<file path="src/rtl/comp_job_ctrl.sv">
// comp_job_ctrl: job sequencer in front of the LZRW1 compressor core.
// Accepts one job of STRINGSIZE bytes from the host as BEAT_BYTES-wide beats.
// Before each job it holds the core in reset. It then streams the beats into
// the core, waits for Done under a timeout and presents a result/status
// record to the host. This block is the only driver of the core's reset,
// valid and CurByte inputs.
module comp_job_ctrl #(
    parameter int STRINGSIZE   = 350,
    parameter int BEAT_BYTES   = 16,
    parameter int RESET_CYCLES = 2,
    parameter int DONE_TIMEOUT = 4096
) (
    input  logic                    clock,
    input  logic                    reset,
    input  logic                    job_start,
    output logic                    job_busy,
    input  logic                    in_valid,
    output logic                    in_ready,
    input  logic [8*BEAT_BYTES-1:0] in_data,
    output logic                    comp_reset,
    output logic                    comp_valid,
    output logic [8*BEAT_BYTES-1:0] comp_curbyte,
    input  logic                    comp_done,
    output logic                    res_valid,
    input  logic                    res_ready,
    output logic                    res_timeout,
    output logic [15:0]             res_cycles
);

    // Job geometry: the final beat only carries LAST_BYTES valid bytes.
    localparam int DATA_W     = 8 * BEAT_BYTES;
    localparam int BEATS      = (STRINGSIZE + BEAT_BYTES - 1) / BEAT_BYTES;
    localparam int LAST_BYTES = STRINGSIZE - BEAT_BYTES * (BEATS - 1);
    localparam int BEAT_W     = (BEATS > 1) ? $clog2(BEATS) : 1;
    localparam int RST_W      = (RESET_CYCLES > 1) ? $clog2(RESET_CYCLES) : 1;

    typedef enum logic [2:0] {
        ST_IDLE,
        ST_CLR,
        ST_FEED,
        ST_WAIT,
        ST_RESULT
    } state_t;

    state_t              state_reg,        state_next;
    logic [RST_W-1:0]    rst_cnt_reg,      rst_cnt_next;
    logic [BEAT_W-1:0]   beat_cnt_reg,     beat_cnt_next;
    logic [15:0]         timer_reg,        timer_next;
    logic                comp_valid_reg,   comp_valid_next;
    logic [DATA_W-1:0]   comp_curbyte_reg, comp_curbyte_next;
    logic                res_timeout_reg,  res_timeout_next;
    logic [15:0]         res_cycles_reg,   res_cycles_next;

    logic                beat_accept;
    logic                last_beat;
    logic                clr_last;
    logic                wait_expired;
    logic [DATA_W-1:0]   keep_mask;

    // Handshake and counter terminal conditions.
    assign beat_accept  = in_valid && (state_reg == ST_FEED);
    assign last_beat    = (beat_cnt_reg == BEAT_W'(BEATS - 1));
    assign clr_last     = (rst_cnt_reg == RST_W'(RESET_CYCLES - 1));
    assign wait_expired = (timer_reg == 16'(DONE_TIMEOUT - 1));

    // Byte lanes beyond the end of the job are zeroed on the final beat so the
    // core never sees stale host data past STRINGSIZE.
    genvar gi;
    generate
        for (gi = 0; gi < BEAT_BYTES; gi++) begin : g_lane
            localparam bit PAD_LANE = (gi >= LAST_BYTES);
            assign keep_mask[8*gi +: 8] = (PAD_LANE && last_beat) ? 8'h00 : 8'hFF;
        end
    endgenerate

    // Next-state, counter and output-register logic; every value holds by default.
    always_comb begin
        state_next        = state_reg;
        rst_cnt_next      = rst_cnt_reg;
        beat_cnt_next     = beat_cnt_reg;
        timer_next        = timer_reg;
        comp_valid_next   = 1'b0;
        comp_curbyte_next = comp_curbyte_reg;
        res_timeout_next  = res_timeout_reg;
        res_cycles_next   = res_cycles_reg;

        case (state_reg)
            ST_IDLE: begin
                if (job_start) begin
                    state_next   = ST_CLR;
                    rst_cnt_next = '0;
                end
            end

            ST_CLR: begin
                if (clr_last) begin
                    state_next    = ST_FEED;
                    beat_cnt_next = '0;
                end else begin
                    rst_cnt_next = rst_cnt_reg + RST_W'(1);
                end
            end

            ST_FEED: begin
                if (beat_accept) begin
                    comp_valid_next   = 1'b1;
                    comp_curbyte_next = in_data & keep_mask;
                    if (last_beat) begin
                        state_next = ST_WAIT;
                        timer_next = '0;
                    end else begin
                        beat_cnt_next = beat_cnt_reg + BEAT_W'(1);
                    end
                end
            end

            ST_WAIT: begin
                timer_next = timer_reg + 16'd1;
                // Done wins over the timeout when both land on the same cycle.
                if (comp_done) begin
                    state_next       = ST_RESULT;
                    res_timeout_next = 1'b0;
                    res_cycles_next  = timer_reg;
                end else if (wait_expired) begin
                    state_next       = ST_RESULT;
                    res_timeout_next = 1'b1;
                    res_cycles_next  = 16'(DONE_TIMEOUT);
                end
            end

            ST_RESULT: begin
                if (res_ready) begin
                    state_next = ST_IDLE;
                end
            end

            default: begin
                state_next = ST_IDLE;
            end
        endcase
    end

    // State and datapath registers; reset aborts any job and clears every output.
    always_ff @(posedge clock) begin
        if (reset) begin
            state_reg        <= ST_IDLE;
            rst_cnt_reg      <= '0;
            beat_cnt_reg     <= '0;
            timer_reg        <= '0;
            comp_valid_reg   <= 1'b0;
            comp_curbyte_reg <= '0;
            res_timeout_reg  <= 1'b0;
            res_cycles_reg   <= '0;
        end else begin
            state_reg        <= state_next;
            rst_cnt_reg      <= rst_cnt_next;
            beat_cnt_reg     <= beat_cnt_next;
            timer_reg        <= timer_next;
            comp_valid_reg   <= comp_valid_next;
            comp_curbyte_reg <= comp_curbyte_next;
            res_timeout_reg  <= res_timeout_next;
            res_cycles_reg   <= res_cycles_next;
        end
    end

    // Status outputs decode straight from the state register.
    assign job_busy     = (state_reg != ST_IDLE);
    assign in_ready     = (state_reg == ST_FEED);
    assign comp_reset   = (state_reg == ST_CLR);
    assign res_valid    = (state_reg == ST_RESULT);
    assign comp_valid   = comp_valid_reg;
    assign comp_curbyte = comp_curbyte_reg;
    assign res_timeout  = res_timeout_reg;
    assign res_cycles   = res_cycles_reg;

endmodule
</file>
<file path="config.mk">
export PLATFORM = asap7
export DESIGN_NAME = comp_job_ctrl
export DESIGN_NICKNAME = d
export VERILOG_FILES = /design/src/rtl/comp_job_ctrl.sv
export SDC_FILE = /design/constraint.sdc
export NUM_CORES = 1
export LEC_CHECK = 0
export BUFFER_PORTS_ARGS = -buffer_cell BUFx2_ASAP7_75t_R
export CAP_MARGIN = 30
export CORE_MARGIN = 1
export CORE_UTILIZATION = 53
export CORNER = WC
export DETAILED_ROUTE_END_ITERATION = 12
export GPL_ROUTABILITY_DRIVEN = 0
export HOLD_SLACK_MARGIN = 3.0
export PLACE_DENSITY = 0.9
export SYNTH_ARGS = -nofsm -noshare
export SYNTH_HDL_FRONTEND = slang
export SYNTH_SLANG_ARGS = --single-unit
</file>
<file path="constraint.sdc">
# times in ps, capacitances in fF
create_clock -name clock -period 530 [get_ports clock]
set_input_delay 106 -clock clock [delete_from_list [all_inputs] [get_ports clock]]
set_output_delay 106 -clock clock [all_outputs]
set_load 2 [all_outputs]
</file>
==> results of run 1 <==
[stage by stage]
step	hold WS [ps]	util	setup WS [ps]	std cells	area [um2]
global placement	103	0.592	71.3	1161	126
CTS	19.4	0.622	3.44	1194	133
floorplan	87.5	-	65.9	935	115
finish	23.5	0.624	23.5	1198	133
detailed placement	102	0.592	59.4	1161	126
global route	18.5	0.624	4.26	1198	133
[worst max path at each step]
stage / end / slack [ps] / depth (start not counted) / startpoint
floorplan: res_cycles[12]$_SDFFE_PP0P_ / 66 / 6 / timer_reg[4]$_SDFFE_PP0P_
global placement: comp_curbyte[10]$_SDFFE_PP0P_ / 71 / 6 / state_reg[2]$_SDFFE_PP0P_
detailed placement: comp_curbyte[98]$_SDFFE_PP0P_ / 59 / 6 / state_reg[2]$_SDFFE_PP0P_
CTS: in_ready / 3 / 3 / state_reg[1]$_SDFFE_PP0P_
global route: in_ready / 4 / 4 / state_reg[2]$_SDFFE_PP0P_
finish: in_ready / 24 / 3 / state_reg[1]$_SDFFE_PP0P_
[power groups by stage]
stage          Combinational, mW  Sequential, mW  Clock [mW]
5_1_grt                    0.133           0.347       0.271
3_3_place_gp               0.123           0.357           0
2_1_floorplan              0.104           0.355           0
6_report                   0.126           0.347       0.258
3_5_place_dp               0.124           0.358           0
4_1_cts                    0.125           0.347       0.261
[cell usage after synthesis (7+ instances only)]
cell,count,area (um2)
BUFx2,175,12.8
DFFHQNx1,171,49.9
INVx1,164,7.17
OA211x2,140,16.3
NAND2x1,134,11.7
AND2x2,17,1.49
OAI22x1,15,2.19
BUFx3,12,1.05
OAI21x1,12,1.40
OR3x1,11,0.962
AND3x1,9,0.787
NOR2x1,9,0.787
AND2x4,7,1.02
AOI21x1,7,0.816
[cell type report]
| type | count | area (um2) |
|---|---|---|
| clock buffers | 21 | 4.10 |
| inverters | 166 | 7.35 |
| fillers | 1019 | 80.3 |
| flip-flops and latches | 171 | 49.9 |
| multi-input cells | 407 | 43.1 |
| repair buffers | 314 | 23.4 |
| clock inverters | 11 | 2.17 |
| well taps | 108 | 3.15 |
[cells by family after synthesis]
family | after synthesis | share of synthesized area
compound gates | 198 | 0.208
flops | 171 | 0.435
buf+inv | 357 | 0.189
simple gates | 207 | 0.165
xor+xnor | 2 | 0.00280
[routing by layer]
| layer | vias to the layer above | track usage | part of all wire |
|---|---|---|---|
| M1 | 3163 | - | - |
| M2 | 3999 | 0.218 | 0.36 |
| M3 | 575 | 0.181 | 0.45 |
| M4 | 174 | 0.0391 | 0.12 |
| M5 | 0 | 0.0487 | 0.072 |
| M6 | 0 | 0 | 0 |
| M7 | - | 0 | 0 |
[critical path, delay by kind of cell (launching register included)]
family | cells | cell delay, ps
buffers and inverters | 2 | 95
DFF | 1 | 115
and+or+nand+nor | 1 | 65
[timing repair]
item	in CTS	in global routing
setup endpoints to repair	1	1
gates cloned	0	0
pin swaps	0	0
resized for setup	1	1
setup buffers	1	4
==> results by group, run 1 <==
Setup path
  – CP Max Fanout: 13
  – Flop2flop setup slack: 62 ps
  – R2r endpoint: res_cycles[6]$_SDFFE_PP0P_
  – Max stage delay on crit path: 115 ps
  – Crit path launch type: flip-flop
  – CP max-delay cell: DFFHQNx2
  – Worst Setup Path Type: reg2out
  – FF-to-FF path depth: 6
  – Required time of the critical path: ~420 ps
  – CP cell instances: OR3x1, INVx2, BUFx2
  – CP endpoint kind: primary output
  – CP arrival: between 400 and 500 ps
  – Worst r2r src: timer_reg[7]$_SDFFE_PP0P_

Route
  – Residual DRC: 0
  – Drt total wl: ~2.3 mm
  – ANT nets after route: 0
  – Wire length per cell: approximately 1.9 um
  – Routed wl M4: approximately 280 um
  – M3 WL post-DR: around 1.0 mm
  – Vias: 7911
  – DRT M2 WL: roughly 830 um
  – Starting DRC count in detailed routing: 206
  – DRT Pass-1 Iters: 3
  – Post-detailed-route via-to-cell ratio: around 6.6

Power and ir drop
  – Power per cell area: 5490 nW/um2
  – NetSw: 196 uW
  – Switching share of total power: 0.268
  – Clk pwr share: 0.353
  – Logic pwr share: 0.173
  – Cell Int Power: around 530 uW
  – Seq pwr share: 0.474
  – Max VDD drop: between 2 and 2.5 mV
  – Total power: 731 uW
  – Leak: between 1500 and 2000 nW

Run
  – MaxCap Viol Count: 0

Yosys
  – Async set-reset flop share out of synthesis: 0
  – Synth Area per Inst: 0.123 um2
  – Yosys synthesis warning count: 1
  – Synth unique cells: 32
  – Post-Syn Area: ~110 um2
  – Syn nets: ~1100
  – Sequential area share after synthesis: 0.435
  – Post-synth top flop: DFFHQNx1
  – Register bit total from synthesis: 171
  – Syn Inst Count: around 940

Floorplan
  – DIE WIDTH: approximately 17 um
  – Die Area: around 280 um2
  – Initial Utilization: 0.537
  – Die Ht: between 15 and 20 um
  – FP Rows: 54
  – Core footprint: approximately 210 um2
  – Io pins: between 200 and 300

Timing
  – Fmax: 1.97 GHz
  – RSZ-0062 raised after global routing: no
  – Total negative slack: 0 ps
  – Setup violators final: 0
  – Slew Viols, Final: 0
  – Fin. Hold Viols: 0
  – Worst-margin pin slew: around 220 ps
  – Crit share post-route: 0.956
  – Slew headroom: 0.324
  – Final Skew: 9.23 ps
  – Tmin final: around 510 ps

Hold path
  – Min-delay src: reset
  – Worst Hold End: state_reg[0]$_SDFFE_PP0P_
  – Hold path depth: 2
  – Hold WC Path Type: in2reg

CTS
  – CTS max path bufs: 2
  – Clock Pin Slew Worst Setup and Hold Paths: around 26 ps
  – TritonCTS Buffers: 17
  – Root Buffer: BUFx4
  – CTS sink cnt: between 150 and 200
  – CTS Hold Bufs: 0
  – H-tree depth: 4
  – Skew-Pair Late Insertion Delay: roughly 120 ps
  – CTS tree: built

Final layout
  – Commonest non-fill, non-tap cells in the layout: 302 x BUFx2, 170 x DFFHQNx1, 162 x INVx1, 140 x OA211x2, 134 x NAND2x1
  – Commonest non-fill, non-tap cell in the layout: BUFx2
  – Synthesis-to-layout area growth: 16.1%
  – Share of cells above drive strength 1: 0.489
  – Largest register FFs: 128
  – Ant. Diodes: 0
  – Final nets: 1211

Global routing
  – Largest net degree at the start of global routing: 56
  – First-pass GRT wire length: about 3.6 mm
  – All-Layer GR Usage: 0.0986
  – GRT overflow: 0
  – Vias in the first global route: between 7000 and 8000

Placed design
  – Number of port buffers: roughly 280
  – Dpl hpwl: approximately 1.8 mm

Run status
  – Status: complete, no violations
Note: power is estimated with default switching activity, not from simulation.
==> inputs of run 2 (changes only) <==
--- a/config.mk
+++ b/config.mk
@@ -8,12 +8,14 @@
 export BUFFER_PORTS_ARGS = -buffer_cell BUFx2_ASAP7_75t_R
 export CAP_MARGIN = 30
 export CORE_MARGIN = 1
-export CORE_UTILIZATION = 53
+export CORE_UTILIZATION = 54
 export CORNER = WC
+export CTS_BUF_LIST = BUFx2_ASAP7_75t_R
 export DETAILED_ROUTE_END_ITERATION = 12
 export GPL_ROUTABILITY_DRIVEN = 0
 export HOLD_SLACK_MARGIN = 3.0
-export PLACE_DENSITY = 0.9
+export PLACE_DENSITY = 0.91
+export SKIP_LAST_GASP = 1
 export SYNTH_ARGS = -nofsm -noshare
 export SYNTH_HDL_FRONTEND = slang
 export SYNTH_SLANG_ARGS = --single-unit
==> run 2 against run 1 <==
Against the previous run: sequential power about the same; final area up 5.8%; clock skew up 8.6 ps; setup slack better by 3.3 ps; critical endpoint is now comp_reset; worst hold slack worse by 3.6 ps; non-clock buffer count up 128; core utilization up 5.4 points; cell count up 11%; register-to-register slack worse by 18 ps; first-iteration DRC count down 0.97%; total power down 9.3%; largest cell class unchanged; wire length up 16%.
==> results by group, run 2 (synthesized netlist as in run 1, its figures left out) <==
Run status
  – Status: complete, no violations

Placed design
  – Number of port buffers: 283 (unchanged)
  – Dpl hpwl: 1.77 mm (+0.89%)
  – Post-DP Area: 126 um2 (-0.10%)

Setup path
  – Required time of the critical path: 424 ps (about the same)
  – CP endpoint kind: primary output
  – CP Max Fanout: 4 (-9)
  – Crit path launch type: flip-flop
  – Worst Setup Path Type: reg2out
  – CP arrival: 397 ps (-3 ps)

Route
  – ANT nets after route: 0 (unchanged)
  – DRT Pass-1 Iters: 5 (+2)
  – M3 WL post-DR: 1.32 mm (+28%)
  – Residual DRC: 0 (unchanged)
  – Post-detailed-route via-to-cell ratio: 6.67 (+1.1%)
  – DRT M2 WL: 889 um (+7.2%)
  – Wire length per cell: 2.02 um (+4.9%)
  – Vias: 8836 (+12%)
  – Routed wl M4: 305 um (+7.8%)
  – Drt total wl: 2.68 mm (+16%)
  – Starting DRC count in detailed routing: 204 (-0.97%)

Power and ir drop
  – Max VDD drop: 1.98 mV (-6.4%)
  – Leak: 2070 nW (+3.6%)
  – Total power: 663 uW (-9.3%)
  – Power per cell area: 4710 nW/um2 (-14%)

Floorplan
  – Core footprint: 208 um2 (-2.6%)
  – FP Rows: 53 (-1.9%)
  – Die Ht: 16.6 um (-0.82%)
  – Initial Utilization: 0.551 (+0.0142)
  – Io pins: 284 (unchanged)
  – DIE WIDTH: 16.6 um (-0.82%)
  – Die Area: 274 um2 (-1.6%)

Final layout
  – Final nets: 1339 (+11%)
  – Multi-input gate area: 43.1 um2 (+0.14%)
  – Synthesis-to-layout area growth: 22.9%
  – Total area of sequential cells: 49.9 um2 (unchanged)
  – Commonest non-fill, non-tap cells in the layout: 446 x BUFx2, 170 x DFFHQNx1, 162 x INVx1, 140 x OA211x2, 134 x NAND2x1
  – Commonest non-fill, non-tap cell in the layout: BUFx2
  – Share of cells above drive strength 1: 0.543 (+0.0537)
  – Filler instances: 853 (-16%)
  – Ant. Diodes: 0 (unchanged)
  – Largest register FFs: 128 (unchanged)
  – Design Area, Final: 141 um2 (+5.8%)

Global routing
  – Largest net degree at the start of global routing: 81 (+45%)
  – First-pass GRT wire length: 4.19 mm (+15%)
  – All-Layer GR Usage: 0.116 (+0.0176)
  – GRT overflow: 0 (unchanged)
  – Vias in the first global route: 8520 (+12%)

CTS
  – CTS max path bufs: 2 (unchanged)
  – TritonCTS Buffers: 17 (unchanged)
  – H-tree depth: 4 (unchanged)
  – CTS sink cnt: 171 (unchanged)
  – CTS tree: built
  – Root Buffer: BUFx2
  – Clock Pin Slew Worst Setup and Hold Paths: 84 ps (+57 ps)
  – Skew-Pair Late Insertion Delay: 138 ps (+14 ps)

Timing
  – Tmin final: 503 ps (-3.30 ps)
  – Final Skew: 17.9 ps (+8.65 ps)
  – Slew headroom: 0.387 (+0.0627)
  – Slew Viols, Final: 0 (unchanged)
  – Fin. Hold Viols: 0 (unchanged)
  – Total negative slack: 0 ps (unchanged)
  – Setup violators final: 0 (unchanged)
  – Crit share post-route: 0.949 (-0.00623)
  – Worst-margin pin slew: 196 ps (-20.1 ps)
  – Fmax: 1.99 GHz (+0.66%)
  – RSZ-0062 raised after global routing: no

Run
  – MaxCap Viol Count: 0 (unchanged)

Hold path
  – Hold WC Path Type: in2reg
## run 2: cell types whose count changed in the layout (fill, tap and decap cells not counted), sizes merged
cell,previous run,this run
CKINVDC,5,8
BUF,335,460
## run 2: layout make-up
type                       count  share of cell area
tap                          106              0.0220
inverter                     166              0.0523
clock buffer                  18             0.00932
multi-input combinational    407               0.306
sequential                   171               0.354
clock inverter                14              0.0231
timing repair buffer         442               0.233
## run 2: per-stage QoR
stage	util	setup slack [ps]	hold WS [ps]	std cells
6_report	0.677	26.8	19.9	1324
5_1_grt	0.677	3.03	4.43	1324
4_1_cts	0.676	8.38	3.38	1322
3_5_place_dp	0.607	59.5	101	1157
3_3_place_gp	0.607	66.7	101	1157
2_1_floorplan	-	65.9	87.5	935
## run 2: final timing paths
path	from	end	slack, ps	depth (start not counted)
worst max-delay path	state_reg[1]$_SDFFE_PP0P_	comp_reset	27	4
worst min-delay path	reset	state_reg[0]$_SDFFE_PP0P_	20	3
worst min register to register	res_timeout$_SDFFE_PP0P_	res_timeout$_SDFFE_PP0P_	98	2
worst max register to register	timer_reg[8]$_SDFFE_PP0P_	res_cycles[6]$_SDFFE_PP0P_	44	6
## run 2: per-layer routing
layer  share of wire  vias up  track usage
M1                 -     3419            -
M2              0.33     4513        0.243
M3              0.49      717        0.233
M4              0.11      187       0.0390
M5             0.062        0       0.0535
M6                 0        0            0
M7                 0        -            0
## run 2: critical path, stage by stage (launching register included)
cell	delay, ps
DFFHQNx2	115
BUFx3	38
AND2x2	38
AND2x4	35
BUFx2	34
## run 2: what timing repair did
| action | 4_1_cts | 5_1_grt |
|---|---|---|
| setup buffers | 5 | 0 |
| hold buffers | 128 | 2 |
| endpoints found under the setup margin | 2 | 1 |
| gates resized for setup | 3 | 2 |
| endpoints found under the hold margin | 130 | 2 |
## run 2: power by group
group | total (mW) | switching, mW | leakage, nW | internal (mW)
sequential | 0.345 | 0.0127 | 431 | 0.332
clock | 0.174 | 0.127 | 48.7 | 0.0476
combinational | 0.143 | 0.0682 | 1590 | 0.0734
==> inputs of run 3 (changes only) <==
==> config.mk (replaced) <==
export PLATFORM = asap7
export DESIGN_NAME = comp_job_ctrl
export DESIGN_NICKNAME = d
export VERILOG_FILES = /design/src/rtl/comp_job_ctrl.sv
export SDC_FILE = /design/constraint.sdc
export NUM_CORES = 1
export LEC_CHECK = 0
export CAP_MARGIN = 30
export CORE_MARGIN = 1
export CORE_UTILIZATION = 65
export CORNER = WC
export CTS_BUF_LIST = BUFx2_ASAP7_75t_R
export DETAILED_ROUTE_END_ITERATION = 12
export DONT_BUFFER_PORTS = 1
export GPL_ROUTABILITY_DRIVEN = 0
export HOLD_SLACK_MARGIN = 3.0
export PLACE_DENSITY_LB_ADDON = 0.12
export SKIP_LAST_GASP = 1
export SYNTH_ARGS = -nofsm -noshare
export SYNTH_HDL_FRONTEND = slang
export SYNTH_SLANG_ARGS = --single-unit
==> run 3 against run 2 <==
Against the previous run: core utilization is 6.2 points higher; die area is 15% lower; non-clock buffer count is 154 lower; flip-flop and latch count stayed put; sequential power hardly changed.
==> results by group, run 3 (synthesized netlist as in run 1, its figures left out) <==
Run status
  – Status: complete, no violations

Route
  – DRT Pass-1 Iters: 4 (-1)
  – Drt total wl: 2.52 mm (-5.8%)
  – DRT M2 WL: 832 um (-6.4%)
  – Wire length per cell: 2.18 um (+7.6%)
  – Vias: 8175 (-7.5%)
  – Post-detailed-route via-to-cell ratio: 7.05 (+5.7%)
  – Routed wl M4: 367 um (+20%)
  – ANT nets after route: 0 (unchanged)
  – M3 WL post-DR: 1.19 mm (-9.7%)
  – Starting DRC count in detailed routing: 200 (-2.0%)
  – Residual DRC: 0 (unchanged)

Final layout
  – Share of cells above drive strength 1: 0.474 (-0.0686)
  – Commonest non-fill, non-tap cells in the layout: 298 x BUFx2, 171 x DFFHQNx1, 163 x INVx1, 140 x OA211x2, 134 x NAND2x1
  – Design Area, Final: 127 um2 (-10%)
  – Final nets: 1185 (-12%)
  – Largest register FFs: 128 (unchanged)
  – Ant. Diodes: 0 (unchanged)
  – Filler instances: 695 (-19%)
  – Synthesis-to-layout area growth: 10.6%
  – Commonest non-fill, non-tap cell in the layout: BUFx2

Timing
  – Fin. Hold Viols: 0 (unchanged)
  – Crit share post-route: 0.943 (-0.00629)
  – Fmax: 2.00 GHz (+0.67%)
  – Hold WS: 20.3 ps (+0.353 ps)
  – Final Skew: 12.4 ps (-5.52 ps)
  – Slew headroom: 0.286 (-0.100)
  – RSZ-0062 raised after global routing: no
  – Total negative slack: 0 ps (unchanged)
  – Setup violators final: 0 (unchanged)
  – Final worst setup slack: 30.1 ps (+3.33 ps)
  – Tmin final: 500 ps (-3.33 ps)
  – Slew Viols, Final: 0 (unchanged)
  – Worst-margin pin slew: 228 ps (+32.2 ps)

Global routing
  – GRT overflow: 0 (unchanged)
  – Largest net degree at the start of global routing: 76 (-6.2%)
  – All-Layer GR Usage: 0.115 (-0.000991)
  – First-pass GRT wire length: 3.46 mm (-17%)
  – Vias in the first global route: 6912 (-19%)

Setup path
  – CP endpoint kind: primary output
  – Required time of the critical path: 424 ps (about the same)
  – Max stage delay on crit path: 138 ps (+23 ps)
  – Flop2flop setup slack: 60 ps (+16 ps)
  – Worst r2r src: state_reg[1]$_SDFFE_PP0P_
  – Largest delay share family, worst path: flip-flops
  – Crit path launch: state_reg[1]$_SDFFE_PP0P_
  – CP Max Fanout: 13 (+9)
  – CP bufs+invs: 1 (-1)
  – FF-to-FF path depth: 5 (-1)
  – CP arrival: 394 ps (-3 ps)
  – Crit path launch type: flip-flop
  – Crit path depth: 2 (-2)
  – CP cell instances: OR3x1, INVx2
  – Worst Setup Path Type: reg2out
  – CP max-delay cell: DFFHQNx1

Floorplan
  – FP Rows: 48 (-9.4%)
  – Core footprint: 171 um2 (-18%)
  – Die Ht: 15.3 um (-7.8%)
  – DIE WIDTH: 15.3 um (-7.8%)
  – Die Area: 233 um2 (-15%)
  – Io pins: 284 (unchanged)
  – Initial Utilization: 0.668 (+0.117)

CTS
  – TritonCTS Buffers: 17 (unchanged)
  – H-tree depth: 4 (unchanged)
  – Post-CTS Resized: 0 (-3)
  – CTS max path bufs: 2 (unchanged)
  – CTS sink cnt: 171 (unchanged)
  – Root Buffer: BUFx2
  – Clock Pin Slew Worst Setup and Hold Paths: 68 ps (-16 ps)
  – Skew-Pair Late Insertion Delay: 129 ps (-9 ps)
  – CTS tree: built

Placed design
  – Post-DP Area: 105 um2 (-17%)
  – Dpl hpwl: 1.57 mm (-11%)
  – Number of port buffers: 0 (-100%)
  – Setup slack at placement: 84.5 ps (+25.0 ps)

Power and ir drop
  – Power per cell area: 4800 nW/um2 (+1.9%)
  – Max VDD drop: 1.75 mV (-12%)
  – Total power: 608 uW (-8.3%)
  – Leak: 1710 nW (-17%)

Hold path
  – Hold WC Path Type: in2reg
  – Hold path depth: 3 (unchanged)
  – Min-delay src: comp_done

Run
  – MaxCap Viol Count: 0 (unchanged)
==> run 3: cell types whose count changed in the layout (fill, tap and decap cells not counted), moves of 2 or more <==
cell,before,now
INVx3,1,4
BUFx3,6,4
INVx2,2,5
BUFx2,446,298
BUFx6f,4,1
CKINVDCx8,4,0
CKINVDCx6p67,2,0
==> run 3: worst register-to-register path, stage by stage (launching register included) <==
cell and delay [ps]:
DFFHQNx1 138, OR4x1 86, BUFx3 53, BUFx5 84
NAND2x1 39, OA211x2 45
==> run 3: cell type report <==
type | instances | area (um2) | area share
clock buffer | 19 | 1.39 | 0.0109
inverter | 166 | 7.32 | 0.0578
timing repair buffer | 288 | 21.3 | 0.168
tap | 96 | 2.80 | 0.0221
sequential | 171 | 49.9 | 0.394
multi-input combinational | 407 | 43.1 | 0.340
clock inverter | 12 | 0.948 | 0.00748
==> run 3: through the flow <==
stage / utilization / cells
CTS: 0.683 / 1028
global placement: 0.614 / 865
detailed placement: 0.614 / 865
finish: 0.739 / 1159
floorplan: - / 935
global route: 0.739 / 1159
==> run 3: repair_timing <==
action / in CTS / in global routing
endpoints found under the hold margin: 137 / 131
setup buffers: 0 / 0
hold buffers: 132 / 131
==> run 3: power by group <==
group / internal [mW] / total, mW / switching (mW)
sequential: 0.332 / 0.345 / 0.0133
clock: 0.0370 / 0.141 / 0.104
combinational: 0.0587 / 0.122 / 0.0622
total: 0.427 / 0.608 / 0.179
==> run 3: per-layer routing <==
metal | vias up | GRT usage | share of wire
M1 | 3110 | - | -
M2 | 4179 | 0.257 | 0.33
M3 | 735 | 0.211 | 0.47
M4 | 151 | 0.0593 | 0.15
M5 | 0 | 0.0418 | 0.053
M6 | 0 | 0 | 0
M7 | - | 0 | 0
==> run 3: final timing paths <==
kind                                        end
setup / recovery                       in_ready
hold / removal        state_reg[2]$_SDFFE_PP0P_
setup reg to reg  comp_curbyte[13]$_SDFFE_PP0P_
hold reg to reg       timer_reg[6]$_SDFFE_PP0P_
